`config.mk`:
```
export PLATFORM = ihp-sg13g2
export DESIGN_NAME = msk_frame_sync
export DESIGN_NICKNAME = d
export VERILOG_FILES = /design/src/rtl/msk_frame_sync.sv
export SDC_FILE = /design/constraint.sdc
export NUM_CORES = 1
export LEC_CHECK = 0
export BUFFER_PORTS_ARGS = -buffer_cell sg13g2_buf_2
export CORE_ASPECT_RATIO = 1.2
export CORE_MARGIN = 18
export CORE_UTILIZATION = 60
export DETAILED_ROUTE_END_ITERATION = 8
export PLACE_DENSITY = 0.8
export SLEW_MARGIN = 10
export SYNTH_ARGS = -nofsm -noshare
export SYNTH_HDL_FRONTEND = slang
export SYNTH_SLANG_ARGS = --single-unit
```
`constraint.sdc`:
```
create_clock -name clk -period 4.9 [get_ports clk]
set_input_delay 1.47 -clock clk [delete_from_list [all_inputs] [get_ports clk]]
set_output_delay 1.47 -clock clk [all_outputs]
set_load 0.1 [all_outputs]
```
`src/rtl/msk_frame_sync.sv`:
```
// MSK frame synchroniser: correlates the bit stream against a sync word
// (either polarity), then unpacks a length byte and N payload bytes.
module msk_frame_sync #(
    parameter logic [31:0] SYNC_WORD = 32'h1ACF_FC1D,
    parameter int unsigned MAX_ERR   = 2
) (
    input  logic        clk,
    input  logic        reset_n,
    input  logic        data_i,
    input  logic        data_valid_i,
    output logic [7:0]  byte_o,
    output logic        byte_valid_o,
    output logic        sof_o,
    output logic        eof_o,
    output logic [7:0]  len_o,
    output logic        locked_o,
    output logic        inverted_o,
    output logic [15:0] frame_cnt_o
);

    typedef enum logic [1:0] {
        SEARCH,
        LEN,
        PAYLOAD
    } state_t;

    state_t      state_q, state_d;
    logic [31:0] sr_q, sr_d, sr_nx;
    logic [5:0]  fill_q, fill_d;
    logic [2:0]  bit_q, bit_d;
    logic [7:0]  shf_q, shf_d, shf_nx, byte_nx;
    logic [7:0]  rem_q, rem_d;
    logic        first_q, first_d;
    logic        inv_q, inv_d;
    logic [7:0]  byte_q, byte_d;
    logic [7:0]  len_q, len_d;
    logic        bv_q, bv_d;
    logic        sof_q, sof_d;
    logic        eof_q, eof_d;
    logic [15:0] fcnt_q, fcnt_d;

    function automatic int unsigned popcnt(input logic [31:0] v);
        int unsigned n;
        n = 0;
        for (int i = 0; i < 32; i++) n = n + 32'(v[i]);
        return n;
    endfunction

    always_comb begin
        state_d = state_q;
        sr_d    = sr_q;
        fill_d  = fill_q;
        bit_d   = bit_q;
        shf_d   = shf_q;
        rem_d   = rem_q;
        first_d = first_q;
        inv_d   = inv_q;
        byte_d  = byte_q;
        len_d   = len_q;
        fcnt_d  = fcnt_q;
        bv_d    = 1'b0;
        sof_d   = 1'b0;
        eof_d   = 1'b0;
        sr_nx   = {sr_q[30:0], data_i};
        shf_nx  = {shf_q[6:0], data_i};
        byte_nx = shf_nx ^ {8{inv_q}};
        if (data_valid_i) begin
            unique case (state_q)
                SEARCH: begin
                    sr_d   = sr_nx;
                    fill_d = (fill_q == 6'd32) ? fill_q : fill_q + 6'd1;
                    // correlation only once a full word has been seen
                    if (fill_d == 6'd32) begin
                        if (popcnt(sr_nx ^ SYNC_WORD) <= MAX_ERR) begin
                            state_d = LEN;
                            inv_d   = 1'b0;
                            bit_d   = 3'd0;
                        end else if (popcnt(~sr_nx ^ SYNC_WORD) <= MAX_ERR) begin
                            state_d = LEN;
                            inv_d   = 1'b1;
                            bit_d   = 3'd0;
                        end
                    end
                end
                LEN: begin
                    shf_d = shf_nx;
                    bit_d = bit_q + 3'd1;
                    if (bit_q == 3'd7) begin
                        len_d = byte_nx;
                        if (byte_nx == 8'd0) begin
                            state_d = SEARCH;
                            fill_d  = 6'd0;
                            fcnt_d  = fcnt_q + 16'd1;
                        end else begin
                            state_d = PAYLOAD;
                            rem_d   = byte_nx;
                            first_d = 1'b1;
                        end
                    end
                end
                PAYLOAD: begin
                    shf_d = shf_nx;
                    bit_d = bit_q + 3'd1;
                    if (bit_q == 3'd7) begin
                        byte_d  = byte_nx;
                        bv_d    = 1'b1;
                        sof_d   = first_q;
                        eof_d   = (rem_q == 8'd1);
                        first_d = 1'b0;
                        rem_d   = rem_q - 8'd1;
                        if (rem_q == 8'd1) begin
                            state_d = SEARCH;
                            fill_d  = 6'd0;
                            fcnt_d  = fcnt_q + 16'd1;
                        end
                    end
                end
                default: state_d = SEARCH;
            endcase
        end
    end

    always_ff @(posedge clk) begin
        if (!reset_n) begin
            state_q <= SEARCH;
            sr_q    <= '0;
            fill_q  <= '0;
            bit_q   <= '0;
            shf_q   <= '0;
            rem_q   <= '0;
            first_q <= 1'b0;
            inv_q   <= 1'b0;
            byte_q  <= '0;
            len_q   <= '0;
            bv_q    <= 1'b0;
            sof_q   <= 1'b0;
            eof_q   <= 1'b0;
            fcnt_q  <= '0;
        end else begin
            state_q <= state_d;
            sr_q    <= sr_d;
            fill_q  <= fill_d;
            bit_q   <= bit_d;
            shf_q   <= shf_d;
            rem_q   <= rem_d;
            first_q <= first_d;
            inv_q   <= inv_d;
            byte_q  <= byte_d;
            len_q   <= len_d;
            bv_q    <= bv_d;
            sof_q   <= sof_d;
            eof_q   <= eof_d;
            fcnt_q  <= fcnt_d;
        end
    end

    assign byte_o       = byte_q;
    assign byte_valid_o = bv_q;
    assign sof_o        = sof_q;
    assign eof_o        = eof_q;
    assign len_o        = len_q;
    assign locked_o     = (state_q != SEARCH);
    assign inverted_o   = inv_q;
    assign frame_cnt_o  = fcnt_q;

endmodule

```
== Word level (Yosys, flattened, before mapping) ==
Index checks and enable logic that the tools add are counted.

* Reduce and logical (&&, ||, !) cells: 20
* $add $sub $neg: 66
* Bitwise gates (word level): 4
* Equality and inequality tests: 13
* Multiplexer cells: 34
* Order comparisons: 2

{| class="wikitable"
|+ Operator list
! kind !! count
|-
| $add A31 B1 Y32 || 2
|-
| $le A32 B2 Y1 const B || 2
|-
| $mux W16 || 4
|-
| $add A30 B1 Y31 || 2
|-
| $add A29 B1 Y30 || 2
|-
| $add A28 B1 Y29 || 2
|-
| $add A27 B1 Y28 || 2
|-
| $add A26 B1 Y27 || 2
|-
| $add A25 B1 Y26 || 2
|-
| $add A24 B1 Y25 || 2
|-
| $add A23 B1 Y24 || 2
|-
| $add A22 B1 Y23 || 2
|-
| $add A21 B1 Y22 || 2
|-
| $add A20 B1 Y21 || 2
|-
| $add A19 B1 Y20 || 2
|-
| $add A18 B1 Y19 || 2
|-
| $not A19 Y19 || 2
|-
| $add A17 B1 Y18 || 2
|-
| $add A16 B1 Y17 || 2
|-
| $add A15 B1 Y16 || 2
|-
| $not A32 Y32 || 1
|-
| $pmux W16 S2 || 1
|-
| $add A14 B1 Y15 || 2
|-
| $mux W6 || 5
|-
| 44 further kinds || 88
|}

* Output and inout bits: 37
* Register bits: 94
* Bits of input ports: 4

== Longest topological paths before layout ==
Gate-level depths: netlist (run 1).

* Depth in word-level cells: 38
* Gate-level depth with buffers: 16
* Depth with buffers taken out: 14

== Least setup slack after synthesis (run 1) ==
Ideal clock, no wire load.

* Kind: in2reg
* Start: input data_i
* End: register bit_q[0]
* Cell stages on the path: 14
* Setup slack: 1,370 ps
* Path buffers: 1
* Arrival time: 3,391 ps
* Cells stage by stage: buf_2 xnor2_1 xnor2_1 xor2_1 nand2b_1 a221oi_1 and4_1 and3_2 nor2_2 xnor2_1 mux2_2 a22oi_1 o21ai_1 a221oi_1

* Word-level cells in the longest chain between the ends: 36
* Elaborated cells between the ends (all ways): 72
* Classes of those cells: add/sub: 62; order compare: 2; eq/ne: 1; mux: 3; bitwise: 3; reduce/logical: 1

{| class="wikitable"
|+ Ends and longest elaborated chain
! item !! RTL line !! RTL
|-
| start: declaration || 9 || <nowiki>input logic data_i,</nowiki>
|-
| $not A19 Y19 (no source line) or $not A32 Y32 (tied branches) || - ||
|-
| $add A1 B1 Y2 or $not A19 Y19 (tied branches) || - ||
|-
| $add A2 B1 Y3 or $add A1 B1 Y2 (tied branches) || 45 || <nowiki>for (int i = 0; i < 32; i++) n = n + 32'(v[i]);</nowiki>
|-
| $add A3 B1 Y4 or $add A2 B1 Y3 (tied branches) || 45 ||
|-
| $add A4 B1 Y5 or $add A3 B1 Y4 (tied branches) || 45 ||
|-
| $add A5 B1 Y6 or $add A4 B1 Y5 (tied branches) || 45 ||
|-
| $add A6 B1 Y7 or $add A5 B1 Y6 (tied branches) || 45 ||
|-
| $add A7 B1 Y8 or $add A6 B1 Y7 (tied branches) || 45 ||
|-
| (+20 left out) || - ||
|-
| $add A28 B1 Y29 or $add A27 B1 Y28 (tied branches) || 45 ||
|-
| $add A29 B1 Y30 or $add A28 B1 Y29 (tied branches) || 45 ||
|-
| $add A30 B1 Y31 or $add A29 B1 Y30 (tied branches) || 45 ||
|-
| $add A31 B1 Y32 or $add A30 B1 Y31 (tied branches) || 45 ||
|-
| $le A32 B2 Y1 or $add A31 B1 Y32 (tied branches) || 74, 45 ||
|-
| $mux W3 or $le A32 B2 Y1 (tied branches) || 74, 78 ||
|-
| $mux W3 or $ne A3 B3 Y1 (tied branches) || - ||
|-
| $pmux W3 S2 or $reduce_and A4 Y1 (tied branches) || - ||
|-
| end signal: assignment || 143 || <nowiki>bit_q <= bit_d;</nowiki>
|-
| end: declaration || 30 || <nowiki>logic [2:0] bit_q, bit_d;</nowiki>
|}

Several ways; a longest one is shown, not always the timed one. The select of a mux whose other input is x is not followed.
A chain may end at the register's enable or synchronous reset.

== Worst setup path in the final report (run 1) ==
Same ends and word-level chain as after synthesis.

==> out/qor.yml, run 1 <==
status: "finished with violations"
violations: "max-fanout violations"
tap_cells: 0
rows: 38
r2r_end: "bit_q[0]$_SDFFE_PN0P_"
cts_setup_buffers: 0
viasPerCell: 5.90
yosys-top-cells-area: "dfrbpq_1 (44%), nand2_1 (7.8%), xnor2_1 (6.8%)"
ys.flop_type: "dfrbpq_1"
holdWs_ns: 0.275
drcViolationCount: 0
ys_types: 37
fin_crit_ns: 3.58
hold_path_class: "register to register"
ys_warn_count: 1
numCtsBuffers: 17
setup_viol: 0
skew_ns: 0.00895
cts_tree: "built"
syn_avg_cell_area_sq_um: 14.8
gp_congestion: 0.489
num_vias: 5023
post-route-util: 0.700
grt_max_degree: 17
drv_cap: 0
crit_fanout: 7
numPlacedInstances: 832
worstPathArrival_ns: 3.74
fin_nets: 855
antenna_found_initial: 0
cp-end-kind: "register"
r2r_slack_ns: 2.03
portBuffers: 40
syn-cell-area_sq_mm: 0.0105
cts_max_level: 4
dp_hpwl_mm: 14.2
holdBufCountCts: 0
tns_ns: 0
reg2reg_from: "sr_q[17]$_SDFFE_PN0P_"
post_cts_resized: 0
finalInstanceArea_sq_mm: 0.0121
first_pass_iters: 4
grt_first_pass_wirelength_mm: 29.5
hold-path-cell-count: 1
yosysTopAreaCell: "dfrbpq_1"
reg2reg_depth: 15
die-area_sq_mm: 0.0283
irDropWorstVdd_uv: 2190
drv_fanout: 1
critical_path_required_ns: 5.06
grt_pass1_vias: 4860
nFillCells: 844
p_per_area_mw_per_mm2: 151
antenna_left: 0
core_sq_mm: 0.0172
synth_top_area_share: 0.441
insertion_delay_ns: 0.30
clk_pin_slew_ns: 0.03
cts_root_buf: "buf_8"
initial_core_util: 0.606
worstSetupPathType: "input pin to register"
rsz0062_at_grt: "no"
drive_gt1_frac: 0.0823
overflow: 0
die_w_microns: 156
area_growth_pct: 15.4
syn_inst: 705
post-route-period-util: 0.730
crit_end: "bit_q[0]$_SDFFE_PN0P_"
crit_start: "data_i"
die_height_microns: 181
yosysSeqAreaShare: 0.441
postPlaceCellArea_sq_mm: 0.0113
grt_util_all_layers: 0.0892
clockBufferDepth: 2
wl_mm: 17.9
metal4_length_microns: 885
relSlewSlack: 0.775
drt_iter0_drc: 277
hold_viol: 0
routedWlPerCell_microns: 21.0
finalMaxSlewViolations: 0
p_leak_nw: 382
antennaDiodeCount: 0
start_kind: "input pin"
ios: 41
clock-sinks: 94
synth-seq-cells: 94
wl_metal2_mm: 10.5
dr_wl_metal3_mm: 6.45
fmax_mhz: 280
final-instance-count-excl-fill: 851
worst_slew_pin_slew_ns: 0.564
[where the power goes]
group | switching (mW) | total [mW] | internal, mW
clock network | 0.221 | 0.711 | 0.490
registers | 0.00139 | 1.04 | 1.04
logic | 0.0486 | 0.0692 | 0.0206
[Yosys cell counts, types with 2 or more instances]
library cell / instances
a21o_1: 7
a21oi_1: 66
a21oi_2: 2
a221oi_1: 6
a22oi_1: 15
and2_1: 24
and3_1: 4
and4_1: 6
buf_1: 34
buf_2: 3
buf_8: 6
dfrbpq_1: 94
inv_1: 16
mux2_1: 9
nand2_1: 113
nand2_2: 3
nand2b_1: 9
nand3_1: 16
nand3b_1: 4
nand4_1: 7
nor2_1: 92
nor2_2: 3
nor2b_1: 11
nor3_1: 11
nor4_1: 9
o21ai_1: 55
or2_1: 3
or3_1: 5
xnor2_1: 49
xor2_1: 16
[through the flow]
step / total power [mW] / worst slack (ns)
after detailed placement: 1.12 / 1.06
after global routing: 1.87 / 1.18
final: 1.82 / 1.32
after CTS: 1.83 / 1.36
after global placement: 1.12 / 1.15
after floorplan: 1.11 / 1.37
[cells in the final DEF, fill, tap and decap left out, types with 15 or more instances in the layout]
master / instances
buf_16: 16
xor2_1: 16
nand2_1: 113
a22oi_1: 15
nand3_1: 16
nor2_1: 92
inv_1: 18
dfrbpq_1: 94
a21oi_1: 66
tiehi: 94
and2_1: 24
xnor2_1: 49
buf_2: 40
o21ai_1: 55
buf_1: 38
[worst min-delay path by stage]
stage	start	slack, ns	to
2_1_floorplan	first_q$_SDFFE_PN0P_	0.25	sof_o$_SDFF_PN0_
3_5_place_dp	first_q$_SDFFE_PN0P_	0.27	sof_o$_SDFF_PN0_
5_1_grt	first_q$_SDFFE_PN0P_	0.29	sof_o$_SDFF_PN0_
4_1_cts	first_q$_SDFFE_PN0P_	0.28	sof_o$_SDFF_PN0_
6_report	first_q$_SDFFE_PN0P_	0.27	sof_o$_SDFF_PN0_
3_3_place_gp	first_q$_SDFFE_PN0P_	0.27	sof_o$_SDFF_PN0_
[critical path, cell delays in order]
cell      delay (ns)
buf_2           0.11
xnor2_1         0.20
xnor2_1         0.18
xor2_1          0.26
nand2b_1        0.10
a221oi_1        0.15
and4_1          0.21
and3_2          0.17
nor2_2          0.07
xnor2_1         0.19
mux2_2          0.24
a22oi_1         0.10
o21ai_1         0.12
a221oi_1        0.16
[registers in the layout, summed over array words and instances, names as in the netlist, 2 cells and up]
register and flops:
len_o 8, state_q 2, byte_o 8, frame_cnt_o 16, fill_q 6, shf_q 7
rem_q 8, sr_q 31, bit_q 3
[metal layers]
metal,share of wire,GRT usage
Metal2,0.59,0.249
Metal5,0.0012,0
Metal3,0.36,0.118
Metal4,0.049,0.00251
[layout make-up]
cell class	count	area [sq um]	area share
clock buffer	17	749	0.0621
inverter	18	105	0.00872
multi-input combinational	548	5270	0.437
tie	94	682	0.0566
sequential	94	4600	0.382
timing repair buffer	78	639	0.0529
clock inverter	2	10.9	0.000902
[kinds of logic (layout without fill, tap and decap cells)]
family / Yosys count / after routing / synth area share
simple gates: 322 / 322 / 0.256
compound gates: 151 / 151 / 0.140
flops: 94 / 94 / 0.441
xor+xnor: 65 / 65 / 0.0903
buf+inv: 62 / 115 / 0.0542
mux: 10 / 10 / 0.0175
other cells: 1 / 94 / 0.000694
Note: power is estimated with default switching activity, not from simulation.
==> inputs of run 2 (changes only) <==
- ABC_AREA: default -> 1
- clock period: 4.9 -> 3.3 ns (I/O delays scaled with it)
==> run 2 against run 1 <==
  * Final area increased by 1.7%
  * The flow still finishes with violations (max-fanout violations)
  * Utilization increased by 4.3 points
  * Setup slack got worse by 1.2 ns
  * Die area decreased by 2.7%
  * Register-to-register slack got worse by 1.5 ns
  * Non-clock buffer count increased by 32
  * Global-route usage increased by 0.14 points
  * Cell count increased by 7.6%
  * Via count increased by 3.4%
  * Power increased by 88%
  * Largest cell class unchanged
  * Sequential cell count unchanged
  * Area after synthesis decreased by 3.5%
==> out/qor.yml, run 2 <==
yosysSeqAreaShare: 0.457
worstSetupPathType: "input pin to register"
die_height_microns: 178
cp-end-kind: "register"
irDropWorstVdd_uv: 7380
relSlewSlack: 0.822
antenna_left: 0
worst_slew_pin_slew_ns: 0.445
tns_ns: 0
postPlaceCellArea_sq_mm: 0.0113
grt_pass1_vias: 4896
clk_pin_slew_ns: 0.03
p_per_area_mw_per_mm2: 279
antennaDiodeCount: 0
cpMostUsedCell: "nand3_1"
start_kind: "input pin"
seqCellArea_sq_mm: 0.00460
area_growth_pct: 21.6
pwr-share-comb: 0.227
power_mw: 3.42
final-instance-count-excl-fill: 916
portBuffers: 40
final_cell_mix: "dfrbpq_1 (94), tiehi (94), inv_1 (91)"
worstPathArrival_ns: 3.38
setup_viol: 0
metal4_length_mm: 1.23
clock-sinks: 94
viasPerCell: 5.67
cpPeakStageDelay_ns: 0.20
switching_share: 0.237
multi_input_area_sq_mm: 0.00470
dr_wl_metal3_mm: 6.15
power_frac_clock: 0.309
skew_ns: 0.0105
holdBufCountCts: 0
p_leak_nw: 333
tap_cells: 0
fin_nets: 920
ys_types: 28
grt_max_degree: 17
status: "finished with violations"
gp_congestion: 0.476
insertion_delay_ns: 0.30
drv_cap: 0
nFillCells: 789
fmax_mhz: 313
drt_iter0_drc: 329
cts_max_level: 4
crit_fanout: 5
dp_hpwl_mm: 14.6
post-route-period-util: 0.970
wl_metal2_mm: 10.9
overflow: 0
finalInstanceArea_sq_mm: 0.0123
syn_avg_cell_area_sq_um: 14.0
grt_first_pass_wirelength_mm: 28.9
core_sq_mm: 0.0165
die-area_sq_mm: 0.0275
rsz0062_at_grt: "yes"
p_switching_mw: 0.811
critical_path_required_ns: 3.48
num_vias: 5193
fin_crit_ns: 3.20
wl_mm: 18.3
ys_warn_count: 1
synth_top_area_share: 0.457
cts_tree: "built"
drv_fanout: 1
numPlacedInstances: 879
ys.flop_type: "dfrbpq_1"
violations: "max-fanout violations"
finalMaxSlewViolations: 0
syn_inst: 721
p_int_mw: 2.61
rows: 37
antenna_found_initial: 0
drcViolationCount: 0
drive_gt1_frac: 0.141
hold_viol: 0
die_w_microns: 154
hold_path_class: "register to register"
routedWlPerCell_microns: 20.0
cts_root_buf: "buf_8"
top_register: "sr_q"
synth-seq-cells: 94
first_pass_iters: 4
synth.most_common_cell: "nand2_1"
largest_reg_flops: 31
clockBufferDepth: 2
numCtsBuffers: 17
critPathSlowestCell: "xnor2_1"
synth_common_cells: "nand2_1 (105), dfrbpq_1 (94), inv_1 (93)"
grt_util_all_layers: 0.0906
share_seq_of_total_power: 0.465
yosysTopAreaCell: "dfrbpq_1"
ios: 41
yosys-top-cells-area: "dfrbpq_1 (46%), a21oi_1 (8.1%), nand2_1 (7.6%)"
initial_core_util: 0.611
syn-cell-area_sq_mm: 0.0101
## run 2: cell types whose count changed in the layout (fill, tap and decap cells not counted), moves of 22 or more
cell | previous run | this run
nand2_2 | 3 | 30
inv_1 | 18 | 91
nand3_1 | 16 | 45
nor2_1 | 92 | 45
buf_1 | 38 | 67
a21oi_1 | 66 | 88
nand2_1 | 113 | 90
## run 2: worst paths after layout
check | start | endpoint | slack (ns) | cells past startpoint
setup reg to reg | sr_q[11]$_SDFFE_PN0P_ | bit_q[1]$_SDFFE_PN0P_ | 0.50 | 25
hold / removal | len_o[1]$_SDFFE_PN0P_ | len_o[1]$_SDFFE_PN0P_ | 0.29 | 2
hold reg to reg | len_o[1]$_SDFFE_PN0P_ | len_o[1]$_SDFFE_PN0P_ | 0.29 | 2
setup / recovery | data_i | bit_q[1]$_SDFFE_PN0P_ | 0.10 | 26
## run 2: through the flow
stage                     setup slack (ns)   util  hold slack (ns)
after floorplan                    0.00613      -            0.260
after global placement             -0.0340  0.681            0.270
after detailed placement            -0.149  0.681            0.281
after CTS                            0.149  0.728            0.292
after global routing                -0.123  0.743            0.305
final                                0.100  0.743            0.287
## run 2: power by group through the flow
stage,combinational [mW],sequential (mW),clock (mW)
2_1_floorplan,0.536,1.60,0
3_3_place_gp,0.645,1.60,0
3_5_place_dp,0.672,1.60,0
4_1_cts,0.677,1.59,1.07
5_1_grt,0.869,1.59,1.11
6_report,0.775,1.59,1.06
## run 2: layout make-up
| type | count | area share |
|---|---|---|
| Inverter | 106 | 0.0496 |
| Clock buffer | 17 | 0.0611 |
| Sequential cell | 94 | 0.376 |
| Clock inverter | 2 | 0.000888 |
| Tie cell | 94 | 0.0556 |
| Timing Repair Buffer | 110 | 0.0744 |
| Multi-Input combinational cell | 493 | 0.383 |
## run 2: cells by family after synthesis
logic type | after synthesis | share of synthesized area
simple gates | 272 | 0.226
compound gates | 174 | 0.164
buf+inv | 133 | 0.0854
flops | 94 | 0.457
xor+xnor | 47 | 0.0676
other cells | 1 | 0.000720
## run 2: worst max-delay path: cells and delay by family
kind | cells | cell delay (ns)
and+or+nand+nor | 14 | 1.13
AOI/OAI and AO/OA | 2 | 0.16
buffers and inverters | 6 | 0.48
xor gates and xnor gates | 4 | 0.62
## run 2: repair_timing
item,4_1_cts,5_1_grt
setup endpoints to repair,0,7
resized for setup,0,23
setup buffers,0,18
## run 2: per-layer routing
layer,global-route usage,part of all wire,vias to the layer above
Metal3,0.113,0.34,180
Metal5,0,0.0020,-
Metal4,0.00320,0.067,4
Metal2,0.266,0.59,2288
Metal1,-,-,2721
